`src/rtl/spmv_pkg.sv`:
```
// spmv_pkg: shared widths, loader FSM states and SRAM target encoding
// for the SpMV fill path.
package spmv_pkg;
   localparam int DATA_W  = 16;
   localparam int LINE_W  = 256;
   localparam int ADDR_W  = 5;
   localparam int LANES   = LINE_W / DATA_W;
   localparam int LANE_W  = $clog2(LANES);
   localparam int DATA_SH = $clog2(DATA_W);

   typedef enum logic [1:0] {
      IDLE  = 2'd0,
      FILL  = 2'd1,
      WRITE = 2'd2,
      DONE  = 2'd3
   } loader_state_t;

   typedef enum logic {
      TGT_A = 1'b0,
      TGT_B = 1'b1
   } target_t;
endpackage

```
`src/rtl/spmv_csr_loader_if.sv`:
```
// spmv_csr_loader_if: host word stream into the CSR loader, plus the
// loader FSM state for observation.
// Handshake: a word transfers on the rising edge where i_valid && o_ready;
// o_ready comes from registered state only and never depends on i_valid;
// i_data is only meaningful while i_valid is high.
interface spmv_csr_loader_if;
   import spmv_pkg::*;

   logic                 i_valid;
   logic [DATA_W-1:0]    i_data;
   logic                 o_ready;
   loader_state_t        dbg_state;

   modport master (output i_valid, output i_data, input o_ready, input dbg_state);
   modport slave  (input i_valid, input i_data, output o_ready, output dbg_state);
endinterface

```
`src/rtl/spmv_line_packer.sv`:
```
// spmv_line_packer: gathers 16-bit words into a 256-bit line, lane 0 first
// (little-endian lane order). o_line_next is the line including the word
// currently offered, so the caller can capture a complete line on the same
// edge that accepts the last lane.
module spmv_line_packer
   import spmv_pkg::*;
(
   input  logic              i_clk,
   input  logic              i_rst,
   input  logic              i_clear,
   input  logic              i_accept,
   input  logic [DATA_W-1:0] i_data,
   output logic [LINE_W-1:0] o_line_next,
   output logic              o_last_lane,
   output logic              o_line_full
);
   logic [LANE_W-1:0]          r_lane_cnt;
   logic [LINE_W-1:0]          r_pack;
   logic                       r_line_full;
   logic [LANE_W+DATA_SH-1:0]  w_lsb;

   assign w_lsb       = {r_lane_cnt, DATA_SH'(0)};
   assign o_last_lane = (r_lane_cnt == LANE_W'(LANES - 1));
   assign o_line_full = r_line_full;

   // Merge the offered word into its lane of the current pack register
   always_comb begin
      o_line_next = r_pack;
      o_line_next[w_lsb +: DATA_W] = i_data;
   end

   // Lane counter, pack register and line-full flag; lane counter wraps 15 -> 0
   always_ff @(posedge i_clk) begin
      if (i_rst || i_clear) begin
         r_lane_cnt  <= '0;
         r_pack      <= '0;
         r_line_full <= 1'b0;
      end else begin
         r_line_full <= i_accept && o_last_lane;
         if (i_accept) begin
            r_pack     <= o_line_next;
            r_lane_cnt <= r_lane_cnt + 1'b1;
         end
      end
   end
endmodule

```
`src/rtl/spmv_csr_loader.sv`:
```
// spmv_csr_loader: packs the host word stream into 256-bit lines and writes
// them to SRAM A or SRAM B at consecutive (wrapping) addresses, then pulses
// o_done. Optional feature macro: SPMV_LOADER_CHKSUM_EN builds an XOR
// checksum of accepted words on o_checksum; otherwise o_checksum is 0.
module spmv_csr_loader
   import spmv_pkg::*;
(
   input  logic              i_clk,
   input  logic              i_rst,
   input  logic              i_load_start,
   input  logic              i_target,
   input  logic [ADDR_W-1:0] i_base_addr,
   input  logic [ADDR_W:0]   i_num_lines,
   spmv_csr_loader_if.slave  stream,
   output logic              o_wr_en_A,
   output logic              o_wr_en_B,
   output logic [ADDR_W-1:0] o_address_A,
   output logic [ADDR_W-1:0] o_address_B,
   output logic [LINE_W-1:0] o_write_data,
   output logic              o_busy,
   output logic              o_done,
   output logic [DATA_W-1:0] o_checksum
);
   loader_state_t      r_state, w_next_state;
   target_t            r_target;
   logic [ADDR_W-1:0]  r_base;
   logic [ADDR_W:0]    r_num_lines;
   logic [ADDR_W:0]    r_line_cnt;
   logic [ADDR_W:0]    w_line_cnt_inc;
   logic [ADDR_W-1:0]  r_address;
   logic [LINE_W-1:0]  r_write_data;
   logic [LINE_W-1:0]  w_line_next;
   logic               w_start, w_accept, w_last_lane, w_line_full, w_ready;

   assign w_start        = (r_state == IDLE) && i_load_start;
   assign w_accept       = (r_state == FILL) && stream.i_valid;
   assign w_line_cnt_inc = r_line_cnt + 1'b1;

   spmv_line_packer u_packer (
      .i_clk       (i_clk),
      .i_rst       (i_rst),
      .i_clear     (w_start),
      .i_accept    (w_accept),
      .i_data      (stream.i_data),
      .o_line_next (w_line_next),
      .o_last_lane (w_last_lane),
      .o_line_full (w_line_full)
   );

   // State register
   always_ff @(posedge i_clk) begin
      if (i_rst) r_state <= IDLE;
      else       r_state <= w_next_state;
   end

   // Next-state logic
   always_comb begin
      w_next_state = r_state;
      case (r_state)
         IDLE:    if (i_load_start) w_next_state = (i_num_lines == '0) ? DONE : FILL;
         FILL:    if (w_accept && w_last_lane) w_next_state = WRITE;
         WRITE:   w_next_state = (w_line_cnt_inc == r_num_lines) ? DONE : FILL;
         DONE:    w_next_state = IDLE;
         default: w_next_state = IDLE;
      endcase
   end

   // Output decode from registered state
   always_comb begin
      w_ready   = (r_state == FILL);
      o_busy    = (r_state != IDLE);
      o_done    = (r_state == DONE);
      o_wr_en_A = (r_state == WRITE) && w_line_full && (r_target == TGT_A);
      o_wr_en_B = (r_state == WRITE) && w_line_full && (r_target == TGT_B);
   end

   assign stream.o_ready     = w_ready;
   assign stream.dbg_state   = r_state;
   assign o_address_A        = r_address;
   assign o_address_B        = r_address;
   assign o_write_data       = r_write_data;

   // Descriptor latch, line counter, and write address/data capture on the last lane
   always_ff @(posedge i_clk) begin
      if (i_rst) begin
         r_target     <= TGT_A;
         r_base       <= '0;
         r_num_lines  <= '0;
         r_line_cnt   <= '0;
         r_address    <= '0;
         r_write_data <= '0;
      end else begin
         if (w_start) begin
            r_target    <= target_t'(i_target);
            r_base      <= i_base_addr;
            r_num_lines <= i_num_lines;
            r_line_cnt  <= '0;
         end
         if (w_accept && w_last_lane) begin
            r_address    <= r_base + r_line_cnt[ADDR_W-1:0];
            r_write_data <= w_line_next;
         end
         if (r_state == WRITE) r_line_cnt <= w_line_cnt_inc;
      end
   end

`ifdef SPMV_LOADER_CHKSUM_EN
   logic [DATA_W-1:0] r_checksum;

   // Running XOR of accepted words, cleared when a load starts
   always_ff @(posedge i_clk) begin
      if (i_rst || w_start) r_checksum <= '0;
      else if (w_accept)    r_checksum <= r_checksum ^ stream.i_data;
   end

   assign o_checksum = r_checksum;
`else
   assign o_checksum = '0;
`endif
endmodule
```
`src/flat_wrapper.sv`:
```
// flat-port wrapper written by rule: the top's interface ports become plain ports
module spmv_csr_loader_flat import spmv_pkg::*;
  (i_clk, i_rst, i_load_start, i_target, i_base_addr, i_num_lines, o_wr_en_A, o_wr_en_B, o_address_A, o_address_B, o_write_data, o_busy, o_done, o_checksum, stream_i_valid, stream_i_data, stream_o_ready, stream_dbg_state);
  spmv_csr_loader_if stream_i ();
  input  logic i_clk;
  input  logic i_rst;
  input  logic i_load_start;
  input  logic i_target;
  input  logic [ADDR_W-1:0] i_base_addr;
  input  logic [ADDR_W:0] i_num_lines;
  output logic o_wr_en_A;
  output logic o_wr_en_B;
  output logic [ADDR_W-1:0] o_address_A;
  output logic [ADDR_W-1:0] o_address_B;
  output logic [LINE_W-1:0] o_write_data;
  output logic o_busy;
  output logic o_done;
  output logic [DATA_W-1:0] o_checksum;
  input wire logic [$bits(stream_i.i_valid)-1:0] stream_i_valid;
  input wire logic [$bits(stream_i.i_data)-1:0] stream_i_data;
  output wire logic [$bits(stream_i.o_ready)-1:0] stream_o_ready;
  output wire logic [$bits(stream_i.dbg_state)-1:0] stream_dbg_state;
  assign stream_i.i_valid = stream_i_valid;
  assign stream_i.i_data = stream_i_data;
  assign stream_o_ready = stream_i.o_ready;
  assign stream_dbg_state = stream_i.dbg_state;
  spmv_csr_loader u_core (.i_clk(i_clk), .i_rst(i_rst), .i_load_start(i_load_start), .i_target(i_target), .i_base_addr(i_base_addr), .i_num_lines(i_num_lines), .stream(stream_i), .o_wr_en_A(o_wr_en_A), .o_wr_en_B(o_wr_en_B), .o_address_A(o_address_A), .o_address_B(o_address_B), .o_write_data(o_write_data), .o_busy(o_busy), .o_done(o_done), .o_checksum(o_checksum));
endmodule
```
`config.mk`:
```
export PLATFORM = ihp-sg13g2
export DESIGN_NAME = spmv_csr_loader_flat
export DESIGN_NICKNAME = d
export VERILOG_FILES = /design/src/rtl/spmv_pkg.sv /design/src/rtl/spmv_csr_loader_if.sv /design/src/rtl/spmv_line_packer.sv /design/src/rtl/spmv_csr_loader.sv /design/src/flat_wrapper.sv
export SDC_FILE = /design/constraint.sdc
export NUM_CORES = 1
export LEC_CHECK = 0
export BUFFER_PORTS_ARGS = -buffer_cell sg13g2_buf_2
export CAP_MARGIN = 10
export CORE_UTILIZATION = 55
export CTS_BUF_LIST = sg13g2_buf_8
export DETAILED_ROUTE_END_ITERATION = 12
export PLACE_DENSITY = 0.79
export SYNTH_ARGS = -nofsm -noshare
export SYNTH_HDL_FRONTEND = slang
export SYNTH_HIERARCHICAL = 1
export SYNTH_SLANG_ARGS = --single-unit
export TNS_END_PERCENT = 100
```
`constraint.sdc`:
```
create_clock -name i_clk -period 2.25 [get_ports i_clk]
set_input_delay 0.5625 -clock i_clk [delete_from_list [all_inputs] [get_ports i_clk]]
set_output_delay 0.5625 -clock i_clk [all_outputs]
set_load 0.1 [all_outputs]
```
# Yosys cells after proc, flatten, opt, wreduce, memory -nomap -nowiden
# Index checks and enable logic that the tools add are counted.
# word_totals
mem_bits_ro,0
latchBits,0
memories,0
ff_bits,542
input_bits,32
ram_bits,0
# classes
shift,2
bitwise_logic,1
eq_ne,7
magnitude_cmp,0
reduce_logical,12
mul,0
muxes,8
addsub,4
div_mod_pow,0
# op_table
operator,count
$bwmux 256,1
$shift 16x10->256 const A,1
$shiftx 16x10->256,1
$mux 6,2
$neg 8->10,1
$mux 2,4
$pmux 2 s4,1
$add 6x1->6 const B,1
$eq 6x6->1,1
$logic_and 1x1->1,6
$logic_not 6->1,1
$add 5x5->5,1
$add 4x1->4 const B,1
$eq 2x2->1 const B,2
$eq 4x4->1 const B,1
$reduce_bool 2->1,2
$eq 2x1->1 const B,1
$logic_not 2->1,1
$ne 2x1->1 const B,1
$ne 2x2->1 const B,1
$reduce_and 2->1,1
$logic_or 1x1->1,1
$not 1->1,1

# Depth between registers and ports, before layout
# Gate-level depths: netlist of the first run.
# logic_depth
word_depth,5
ltp_mapped,12
ltp_nobuf,6

# Modules after synthesis
# The synthesis of the first run kept the hierarchy.
# by_module_without_submodules
module,area_per_inst_um2,cells_each,seq_area_each_um2,n_inst
spmv_line_packer,27500.9,1295,12786.1,1
spmv_csr_loader,22679.7,1316,13765.9,1

# Worst setup path after synthesis of the first run
# Ideal clock, no wire load.
# synth_timing
path_kind,reg-to-reg
start,"reg u_core.r_state[0], in the netlist u_core/stream.dbg_state[0]"
end,reg u_core.u_packer.r_pack[228]
synth_period_minus_slack_ps,2124
required_time_ps,2128
path_slack_ps,126
setup_ps,122
path_stages_with_launch,11
arrival_ps,2002
cell_sequence,dfrbpq_1 buf_8 nor2b_2 and2_1 buf_4 and2_1 buf_4 and3_1 buf_4 buf_8 mux2_1
# synth_via
elab_cells_between_ends,5
cone_classes,eq/ne (1); reduce/logical (4)
# synth_rtl
element,line_no,source
start: declaration,spmv_csr_loader.sv:24,"loader_state_t r_state, w_next_state;"
start signal: assignment,spmv_csr_loader.sv:53,else r_state <= w_next_state;
$eq 2x1->1,--,
net stream_o_ready,flat_wrapper.sv:21,output wire logic [$bits(stream_i.o_ready)-1:0] stream_o_ready;
$logic_and 1x1->1,spmv_csr_loader.sv:36,assign w_accept = (r_state == FILL) && stream.i_valid;
net u_core.w_accept,spmv_csr_loader.sv:33,"logic w_start, w_accept, w_last_lane, w_line_full, w_ready;"
end signal: assignment,spmv_line_packer.sv:41,r_pack <= o_line_next;
end: declaration,spmv_line_packer.sv:18,logic [LINE_W-1:0] r_pack;
# The timed path passes the listed nets, and every way through them passes these cells.
# A chain may end at the register's enable or synchronous reset.

# Worst setup path in the final report of the first run
# layout_timing
start,reg u_core.u_packer.r_lane_cnt[3]
end,"reg u_core.r_write_data[69], in the netlist u_core/o_write_data[69]"
# layout_via
elab_cells_between_ends,6
cone_classes,add/sub (1); eq/ne (1); shift (2); mux (1); reduce/logical (1)
# layout_rtl
element,line_no,source
start: declaration,spmv_line_packer.sv:17,logic [LANE_W-1:0] r_lane_cnt;
start signal: assignment,spmv_line_packer.sv:42,r_lane_cnt <= r_lane_cnt + 1'b1;
$eq 4x4->1,spmv_line_packer.sv:23,assign o_last_lane = (r_lane_cnt == LANE_W'(LANES - 1));
net u_core.w_last_lane,spmv_csr_loader.sv:33,
$logic_and 1x1->1,spmv_csr_loader.sv:99,if (w_accept && w_last_lane) begin
end signal: assignment,spmv_csr_loader.sv:101,r_write_data <= w_line_next;
end: declaration,spmv_csr_loader.sv:31,logic [LINE_W-1:0] r_write_data;
# The timed path passes the listed nets, and every way through them passes these cells.

==> results.json, run 1 <==
{
  "status": "finished, violations left",
  "violations": "max-fanout violations",
  "num_rows": 79,
  "start_util": 0.557,
  "clock_path_buffers": 3,
  "layout-drive-gt1-share": 0.126,
  "crit_cells": 11,
  "r2r_setup_slack_ns": 0.31,
  "synth_comb_area_leader": "multiplexers",
  "synthMuxAreaShare": 0.187,
  "path_max_fanout": 8,
  "required_ns": 2.50,
  "cts_buffers": 85,
  "ff2ff_path_depth": 11,
  "cts_root_buf": "buf_8",
  "hold_slack_ns": 0.296,
  "worstReg2RegStart": "u_core/u_packer/r_lane_cnt[3]",
  "tapCellCount": 0,
  "fin_area_um2": 58500,
  "syn_inst": 2611,
  "grt_max_degree": 17,
  "ir_drop_v": 0.00672,
  "post_cts_resized": 0,
  "core_um2": 90000,
  "clk_pin_slew_ns": 0.03,
  "fp.dieH_um": 337,
  "power_leakage_uw": 2.31,
  "min_period_ns": 1.94,
  "dr.pass1.iters": 4,
  "cpPeakStageDelay_ns": 0.29,
  "setup_tns_ns": 0,
  "drc": 0,
  "avgSynthCellArea_um2": 19.2,
  "filler_cell_count": 4267,
  "final_nets": 3676,
  "path_common_cell": "buf_1",
  "cts_setup_buffers": 0,
  "path_cells": "buf_1 > nand4_1 > inv_2 > nand2_2 > buf_8 > buf_8 > buf_4 > buf_1 > buf_1 > nand2_1 > a21oi_1",
  "wire_per_inst_um": 30.6,
  "synth_xor_area_frac": 0.00376,
  "ys_seq_area_frac": 0.529,
  "boundaryPins": 321,
  "viasPerCell": 5.71,
  "dp_hpwl_um": 88900,
  "routabilityCongestion": 0.565,
  "max_freq_mhz": 516,
  "htreeDepth": 4,
  "relSlewSlack": 0.794,
  "slowest_stage": "nand2_2",
  "multiInputGateArea_um2": 19900,
  "p_per_area_nw_per_um2": 330,
  "fin_crit_sh": 0.861,
  "regArea_um2": 26600,
  "drt_iter0_markers": 1406,
  "syn-cell-area_um2": 50200,
  "ys_types": 37,
  "ctsHoldBuffers": 0,
  "path_buf_inv": 7,
  "cts.sinks": 542,
  "cp_top_family": "buffers and inverters",
  "antenna_found_initial": 0,
  "finalHoldViolations": 0,
  "grt_pass1_wl_um": 165000,
  "ant_nets": 0,
  "setup_viol": 0,
  "cp-endpoint": "u_core/o_write_data[69]",
  "worst_pin_slew_ns": 0.517,
  "totalWireLength_um": 112000,
  "synth-compound-area-share": 0.0537,
  "synthSimpleGateAreaFrac": 0.153,
  "drv_fanout": 1,
  "vias": 20900,
  "crit_start": "u_core/u_packer/r_lane_cnt[3]",
  "worst-setup-path-type": "reg2reg",
  "worstReg2RegEnd": "u_core/o_write_data[69]",
  "fin_cells": 3656,
  "diodes": 0,
  "grt_pass1_vias": 21900,
  "dpl_cell_area_um2": 56200,
  "io_buffers": 304,
  "dp_cells": 3557,
  "ys_warn_count": 5,
  "cts_tree": "built",
  "die_width_um": 337,
  "cp.arrival_ns": 2.19,
  "track_usage": 0.127,
  "hold_class": "reg2reg",
  "overflow": 0,
  "ys_ff_latch": 542,
  "dieArea_um2": 114000,
  "cp-end-kind": "flip-flop",
  "worst_setup_path_start_kind": "flip-flop",
  "clock_latency_ns": 0.38,
  "ys.flop_type": "dfrbpq_1",
  "rsz0062_at_grt": "false",
  "area_growth_pct": 16.6,
  "slew_viol_final": 0,
  "fin_skew_ns": 0.0138,
  "max_cap_viol_count": 0
}
==> layout make-up <==
cell class	count	share of cell area
clock inverters	2	0.000186
inverters	24	0.00226
tie cells	558	0.0692
repair buffers	656	0.0946
clock buffers	97	0.0391
flip-flops and latches	542	0.454
multi-input cells	1777	0.341
==> state kept, by name, indices dropped and copies added, names as in the netlist <==
signal	count
u_core/o_address_A	5
u_core/o_write_data	256
u_core/r_base	5
u_core/r_line_cnt	6
u_core/r_num_lines	6
u_core/r_target	1
u_core/stream.dbg_state	2
u_core/u_packer/o_line_full	1
u_core/u_packer/r_lane_cnt	4
u_core/u_packer/r_pack	256
==> placed cells by master (no fill, tap or decap) <==
cell,n
nor3_1,23
nand3_1,13
or3_1,2
nand4_1,5
buf_4,5
nor2_2,11
and2_1,260
tiehi,542
xnor2_1,8
nor2b_2,1
nand2_1,550
buf_2,334
dfrbpq_1,542
a22oi_1,8
buf_1,309
nand3b_1,6
or2_1,5
mux2_1,517
or4_1,1
and3_1,4
nor4_1,3
nor2b_1,8
a21o_1,3
o21ai_1,6
a21oi_1,277
inv_2,1
nand2b_1,8
and4_1,1
buf_8,105
nor4_2,1
tielo,16
nor2_1,50
xor2_1,5
inv_1,25
nand2_2,1
==> synthesized netlist by cell type, types with 2 or more instances <==
master	instances	share of area
nand3b_1	6	0.0015
buf_2	48	0.0087
nor2_1	50	0.0072
nor2_2	11	0.0024
buf_1	84	0.012
mux2_1	517	0.19
xnor2_1	8	0.0023
nor2b_1	8	0.0014
nand2b_1	8	0.0014
nor4_1	3	0.00065
or3_1	2	0.00051
and2_1	260	0.047
a21o_1	3	0.00076
inv_1	23	0.0025
nand3_1	13	0.0024
xor2_1	5	0.0014
or2_1	5	0.00090
buf_8	53	0.025
dfrbpq_1	542	0.53
a21oi_1	277	0.050
buf_16	3	0.0027
nand2_1	550	0.080
o21ai_1	6	0.0011
tiehi	2	0.00029
and3_1	4	0.0010
buf_4	76	0.022
nand4_1	5	0.0011
nor3_1	23	0.0042
a22oi_1	8	0.0017
==> power by group <==
part / total, µW / internal (µW) / switching [µW]
clock: 5640 / 3170 / 2470
combinational: 581 / 120 / 460
sequential: 13100 / 13100 / 11.3
==> worst reg2reg max path, stage delays in order (launching register included) <==
cell and delay [ns]:
dfrbpq_1 0.27, buf_1 0.19, nand4_1 0.14, inv_2 0.15, nand2_2 0.29, buf_8 0.18, buf_8 0.10, buf_4 0.07
buf_1 0.12, buf_1 0.17, nand2_1 0.07, a21oi_1 0.07
==> per-layer routing <==
| layer | vias to the layer above | wire [µm] | track usage |
|---|---|---|---|
| Metal5 | - | 41 | 0 |
| Metal3 | 618 | 50200 | 0.204 |
| Metal2 | 9640 | 56100 | 0.303 |
| Metal1 | 10600 | - | - |
| Metal4 | 7 | 5520 | 0.00936 |
==> how the worst min path moves through the flow <==
stage / start / endpoint / cells after the start
finish: u_core/o_write_data[104] / u_core/o_write_data[104] / 2
global route: i_base_addr[4] / u_core/r_base[4] / 3
CTS: u_core/o_write_data[163] / u_core/o_write_data[163] / 2
detailed placement: u_core/o_write_data[163] / u_core/o_write_data[163] / 2
global placement: u_core/o_write_data[1] / u_core/o_write_data[1] / 2
floorplan: u_core/r_num_lines[5] / u_core/r_num_lines[5] / 2
==> kinds of logic after synthesis <==
| family | after synthesis |
|---|---|
| AO/OA/AOI/OAI | 294 |
| other | 3 |
| multiplexers | 517 |
| XOR/XNOR | 13 |
| flip-flops | 542 |
| buffers and inverters | 289 |
| AND/OR/NAND/NOR | 953 |
==> through the flow <==
| step | utilization | setup WS (ns) | power, µW |
|---|---|---|---|
| finish | 0.650 | 0.312 | 19300 |
| global route | 0.650 | 0.184 | 19700 |
| CTS | 0.650 | 0.345 | 19300 |
| detailed placement | 0.624 | 0.162 | 13700 |
| global placement | 0.624 | 0.269 | 13700 |
| floorplan | - | 0.126 | 13600 |
(Power assumes the default switching activity.)
==> run 2, diff against run 1 <==
Settings changed: RECOVER_POWER from default to 25.
==> results.json, run 2 (same netlist as run 1, synthesis figures left out) <==
{
  "setup_viol": 0,
  "diodes": 0,
  "final_cell_mix": "nand2_1, dfrbpq_1, tiehi",
  "area_growth_pct": 15.9,
  "ir_drop_v": 0.00674,
  "clock_latency_ns": 0.39,
  "htreeDepth": 4,
  "drt_iter0_markers": 1367,
  "track_usage": 0.127,
  "layout-drive-gt1-share": 0.0755,
  "path_cells": "buf_1 > nand4_1 > inv_2 > nand2_2 > buf_8 > buf_8 > buf_4 > buf_1 > buf_1 > nand2_1 > a21oi_1",
  "slowest_stage": "nand2_2",
  "rsz0062_at_grt": "false",
  "wl_metal2_um": 55800,
  "wl_metal3_um": 50300,
  "hold_class": "reg2reg",
  "p_per_area_nw_per_um2": 332,
  "boundaryPins": 321,
  "num_rows": 79,
  "grt_pass1_vias": 21900,
  "cts_tree": "built",
  "fin_area_um2": 58200,
  "core_um2": 90000,
  "clock_path_buffers": 3,
  "grt_max_degree": 17,
  "io_buffers": 304,
  "die_width_um": 337,
  "max_cap_viol_count": 0,
  "dieArea_um2": 114000,
  "slew_viol_final": 0,
  "hold_slack_ns": 0.295,
  "totalWireLength_um": 112000,
  "cp-end-kind": "flip-flop",
  "ctsHoldBuffers": 0,
  "clk_pin_slew_ns": 0.03,
  "worst-setup-path-type": "reg2reg",
  "dpl_cell_area_um2": 56200,
  "overflow": 0,
  "worst_setup_path_start_kind": "flip-flop",
  "max_freq_mhz": 516,
  "relSlewSlack": 0.793,
  "power_leakage_uw": 2.30,
  "final_nets": 3676,
  "drv_fanout": 1,
  "worst_pin_slew_ns": 0.519,
  "layout_commonest_cell": "nand2_1",
  "cts_setup_buffers": 0,
  "path_common_cell": "buf_1",
  "cp.arrival_ns": 2.19,
  "worstReg2RegEnd": "u_core/o_write_data[69]",
  "setup_tns_ns": 0,
  "violations": "max-fanout violations",
  "cpPeakStageDelay_ns": 0.29,
  "start_util": 0.557,
  "fin_util": 0.646,
  "fp.dieH_um": 337,
  "tapCellCount": 0,
  "cp_top_family": "buffers and inverters",
  "path_max_fanout": 8,
  "antenna_found_initial": 0,
  "dp_hpwl_um": 88900,
  "status": "finished, violations left",
  "wire_per_inst_um": 30.6,
  "post_cts_resized": 0,
  "finalHoldViolations": 0,
  "top_layer_used": "Metal5",
  "hp-start": "u_core/o_write_data[139]",
  "r2r_setup_slack_ns": 0.31,
  "dr.pass1.iters": 5,
  "cts_buffers": 85,
  "fin_crit_sh": 0.862,
  "grt_pass1_wl_um": 165000,
  "whs_path_depth": 2,
  "drc": 0,
  "required_ns": 2.51,
  "path_buf_inv": 7,
  "vias": 20900,
  "hold_path_end": "u_core/o_write_data[139]",
  "min_period_ns": 1.94,
  "ant_nets": 0,
  "routabilityCongestion": 0.565,
  "fin_skew_ns": 0.0139,
  "cts.sinks": 542,
  "metal4WireLength_um": 5550,
  "cts_root_buf": "buf_8",
  "worstReg2RegStart": "u_core/u_packer/r_lane_cnt[3]",
  "viasPerCell": 5.72,
  "filler_cell_count": 4370,
  "ff2ff_path_depth": 11
}
==> run 2: cell types whose count changed in the layout (fill, tap and decap cells not counted) <==
cell,previous run,this run
buf_1,309,492
buf_2,334,151
==> run 2: worst max-delay path by stage <==
stage | from | end | slack [ns] | cells after the start
5_1_grt | u_core/u_packer/r_lane_cnt[3] | u_core/o_write_data[69] | 0.18 | 11
3_3_place_gp | stream_i_valid | u_core/u_packer/r_pack[56] | 0.27 | 7
3_5_place_dp | stream_i_valid | u_core/u_packer/r_pack[59] | 0.16 | 7
2_1_floorplan | u_core/stream.dbg_state[0] | u_core/u_packer/r_pack[228] | 0.13 | 10
4_1_cts | u_core/u_packer/r_lane_cnt[3] | u_core/o_write_data[72] | 0.35 | 11
6_report | u_core/u_packer/r_lane_cnt[3] | u_core/o_write_data[69] | 0.31 | 11
==> run 2: final cells by class <==
class / instances / area (µm²) / area share
sequential: 542 / 26600 / 0.457
clock buffer: 97 / 2290 / 0.0393
clock inverter: 2 / 10.9 / 0.000187
tie: 558 / 4050 / 0.0696
multi-input combinational: 1777 / 19900 / 0.343
timing repair buffer: 656 / 5200 / 0.0894
inverter: 24 / 132 / 0.00228
==> run 2: through the flow <==
step           worst slack (ns)  power, µW  std cells
5_1_grt                   0.184      19700       3656
3_5_place_dp              0.162      13700       3557
4_1_cts                   0.345      19300       3656
6_report                  0.311      19300       3656
2_1_floorplan             0.126      13600       3166
3_3_place_gp              0.269      13700       3555
==> run 2: per-layer routing <==
metal,up-vias,GRT usage
Metal5,-,0
Metal4,8,0.00936
Metal3,635,0.204
Metal2,9666,0.303
Metal1,10600,-
==> run 2: power by group <==
part | internal (µW) | total, µW | switching, µW
Sequential | 13100 | 13100 | 11.4
Combinational | 120 | 580 | 459
Clock | 3170 | 5640 | 2470
==> run 2: worst reg2reg max path, delay by kind of cell, from the launching register on <==
family	cells	stage delay [ns]
buffers and inverters	7	0.99
and+or+nand+nor	3	0.50
DFF	1	0.27
AOI/OAI and AO/OA	1	0.07
==> run 3, diff against run 2 <==
Settings changed: CORE_ASPECT_RATIO from default to 1.5.
==> results.json, run 3 (same netlist as run 1, synthesis figures left out) <==
{
  "cts_buffers": 85,
  "worst_pin_slew_ns": 0.560,
  "min_period_ns": 1.94,
  "drv_fanout": 1,
  "hold_class": "reg2reg",
  "path_cells": "nor2b_1 > and2_1 > nor2b_1 > nand3_1 > buf_1 > mux2_1",
  "hp-start": "u_core/o_write_data[174]",
  "path_max_fanout": 8,
  "grt_pass1_vias": 21800,
  "hold_slack_ns": 0.295,
  "slew_viol_final": 0,
  "cts_root_buf": "buf_8",
  "overflow": 0,
  "fp.dieH_um": 405,
  "setup_viol": 0,
  "cp_top_family": "simple AND/OR/NAND/NOR gates",
  "rsz0062_at_grt": "false",
  "max_freq_mhz": 514,
  "drc": 0,
  "drt_iter0_markers": 1212,
  "tapCellCount": 0,
  "grt_max_degree": 17,
  "wire_per_inst_um": 30.3,
  "ir_drop_v": 0.00602,
  "slowest_stage": "nor2b_1",
  "cts_setup_buffers": 0,
  "final_cell_mix": "nand2_1, dfrbpq_1, tiehi",
  "num_rows": 97,
  "setup_tns_ns": 0,
  "grt_pass1_wl_um": 167000,
  "track_usage": 0.126,
  "clock_path_buffers": 3,
  "dieArea_um2": 114000,
  "ctsHoldBuffers": 0,
  "worstReg2RegStart": "u_core/stream.dbg_state[0]",
  "boundaryPins": 321,
  "worst_setup_path_start_kind": "flip-flop",
  "core_um2": 90300,
  "diodes": 0,
  "p_per_area_nw_per_um2": 330,
  "routabilityCongestion": 0.561,
  "post_cts_resized": 0,
  "cp-end-kind": "flip-flop",
  "start_util": 0.556,
  "ant_nets": 0,
  "layout_commonest_cell": "nand2_1",
  "path_common_cell": "nor2b_1",
  "layout-drive-gt1-share": 0.0835,
  "antenna_found_initial": 0,
  "required_ns": 2.48,
  "power_leakage_uw": 2.30,
  "vias": 21000,
  "worstReg2RegEnd": "u_core/u_packer/r_pack[41]",
  "dp_hpwl_um": 88900,
  "worst_slack_ns": 0.306,
  "fin_util": 0.647,
  "violations": "max-fanout violations",
  "clk_pin_slew_ns": 0.03,
  "final_nets": 3697,
  "totalWireLength_um": 112000,
  "path_buf_inv": 1,
  "viasPerCell": 5.72,
  "status": "finished, violations left",
  "htreeDepth": 4,
  "relSlewSlack": 0.777,
  "cpPeakStageDelay_ns": 0.38,
  "worst-setup-path-type": "reg2reg",
  "area_growth_pct": 16.4,
  "clock_latency_ns": 0.37,
  "finalHoldViolations": 0,
  "cts_tree": "built",
  "ff2ff_path_depth": 6,
  "whs_path_depth": 2,
  "io_buffers": 304,
  "fin_crit_sh": 0.864,
  "hold_path_end": "u_core/o_write_data[174]",
  "die_width_um": 282,
  "dr.pass1.iters": 5,
  "r2r_setup_slack_ns": 0.31,
  "max_cap_viol_count": 0,
  "cts.sinks": 542,
  "cp.arrival_ns": 2.18,
  "post-place-ws_ns": 0.0945,
  "fin_skew_ns": 0.0172
}
[run 3: cell type report]
cell class	count	area, µm²
clock inverter	1	7.26
multi-input combinational	1777	19900
clock buffer	97	2290
fill	4461	31900
sequential	542	26600
inverter	24	132
timing repair buffer	677	5450
tie	558	4050
[run 3: worst max-delay path by stage]
| stage | start | endpoint | slack, ns | cells past startpoint |
|---|---|---|---|---|
| 2_1_floorplan | u_core/stream.dbg_state[0] | u_core/u_packer/r_pack[228] | 0.13 | 10 |
| 3_3_place_gp | i_load_start | u_core/u_packer/r_pack[162] | 0.23 | 9 |
| 3_5_place_dp | i_load_start | u_core/u_packer/r_pack[162] | 0.09 | 10 |
| 4_1_cts | u_core/u_packer/r_lane_cnt[3] | u_core/o_write_data[225] | 0.41 | 8 |
| 5_1_grt | u_core/stream.dbg_state[0] | u_core/o_write_data[160] | 0.19 | 9 |
| 6_report | u_core/stream.dbg_state[0] | u_core/u_packer/r_pack[41] | 0.31 | 6 |
[run 3: routing by layer]
layer | track usage | routed length [µm] | up-vias
Metal1 | - | - | 10600
Metal5 | 0 | 90 | -
Metal4 | 0.00753 | 4920 | 8
Metal2 | 0.322 | 59300 | 9766
Metal3 | 0.190 | 47200 | 600
[run 3: through the flow]
stage / cells / total power [µW] / cell area, µm²
global route: 3676 / 19700 / 58400
floorplan: 3166 / 13600 / 54200
CTS: 3676 / 19300 / 58700
detailed placement: 3578 / 13800 / 56400
finish: 3676 / 19300 / 58400
global placement: 3575 / 13800 / 56400
[run 3: worst reg2reg max path: stages, from the launching register on]
cell and delay (ns):
dfrbpq_1 0.21, nor2b_1 0.25, and2_1 0.21, nor2b_1 0.38
nand3_1 0.32, buf_1 0.26, mux2_1 0.19
[run 3: power breakdown]
group / internal (µW) / switching (µW) / total [µW]
combinational: 131 / 467 / 598
clock: 3170 / 2460 / 5620
sequential: 13100 / 11.3 / 13100
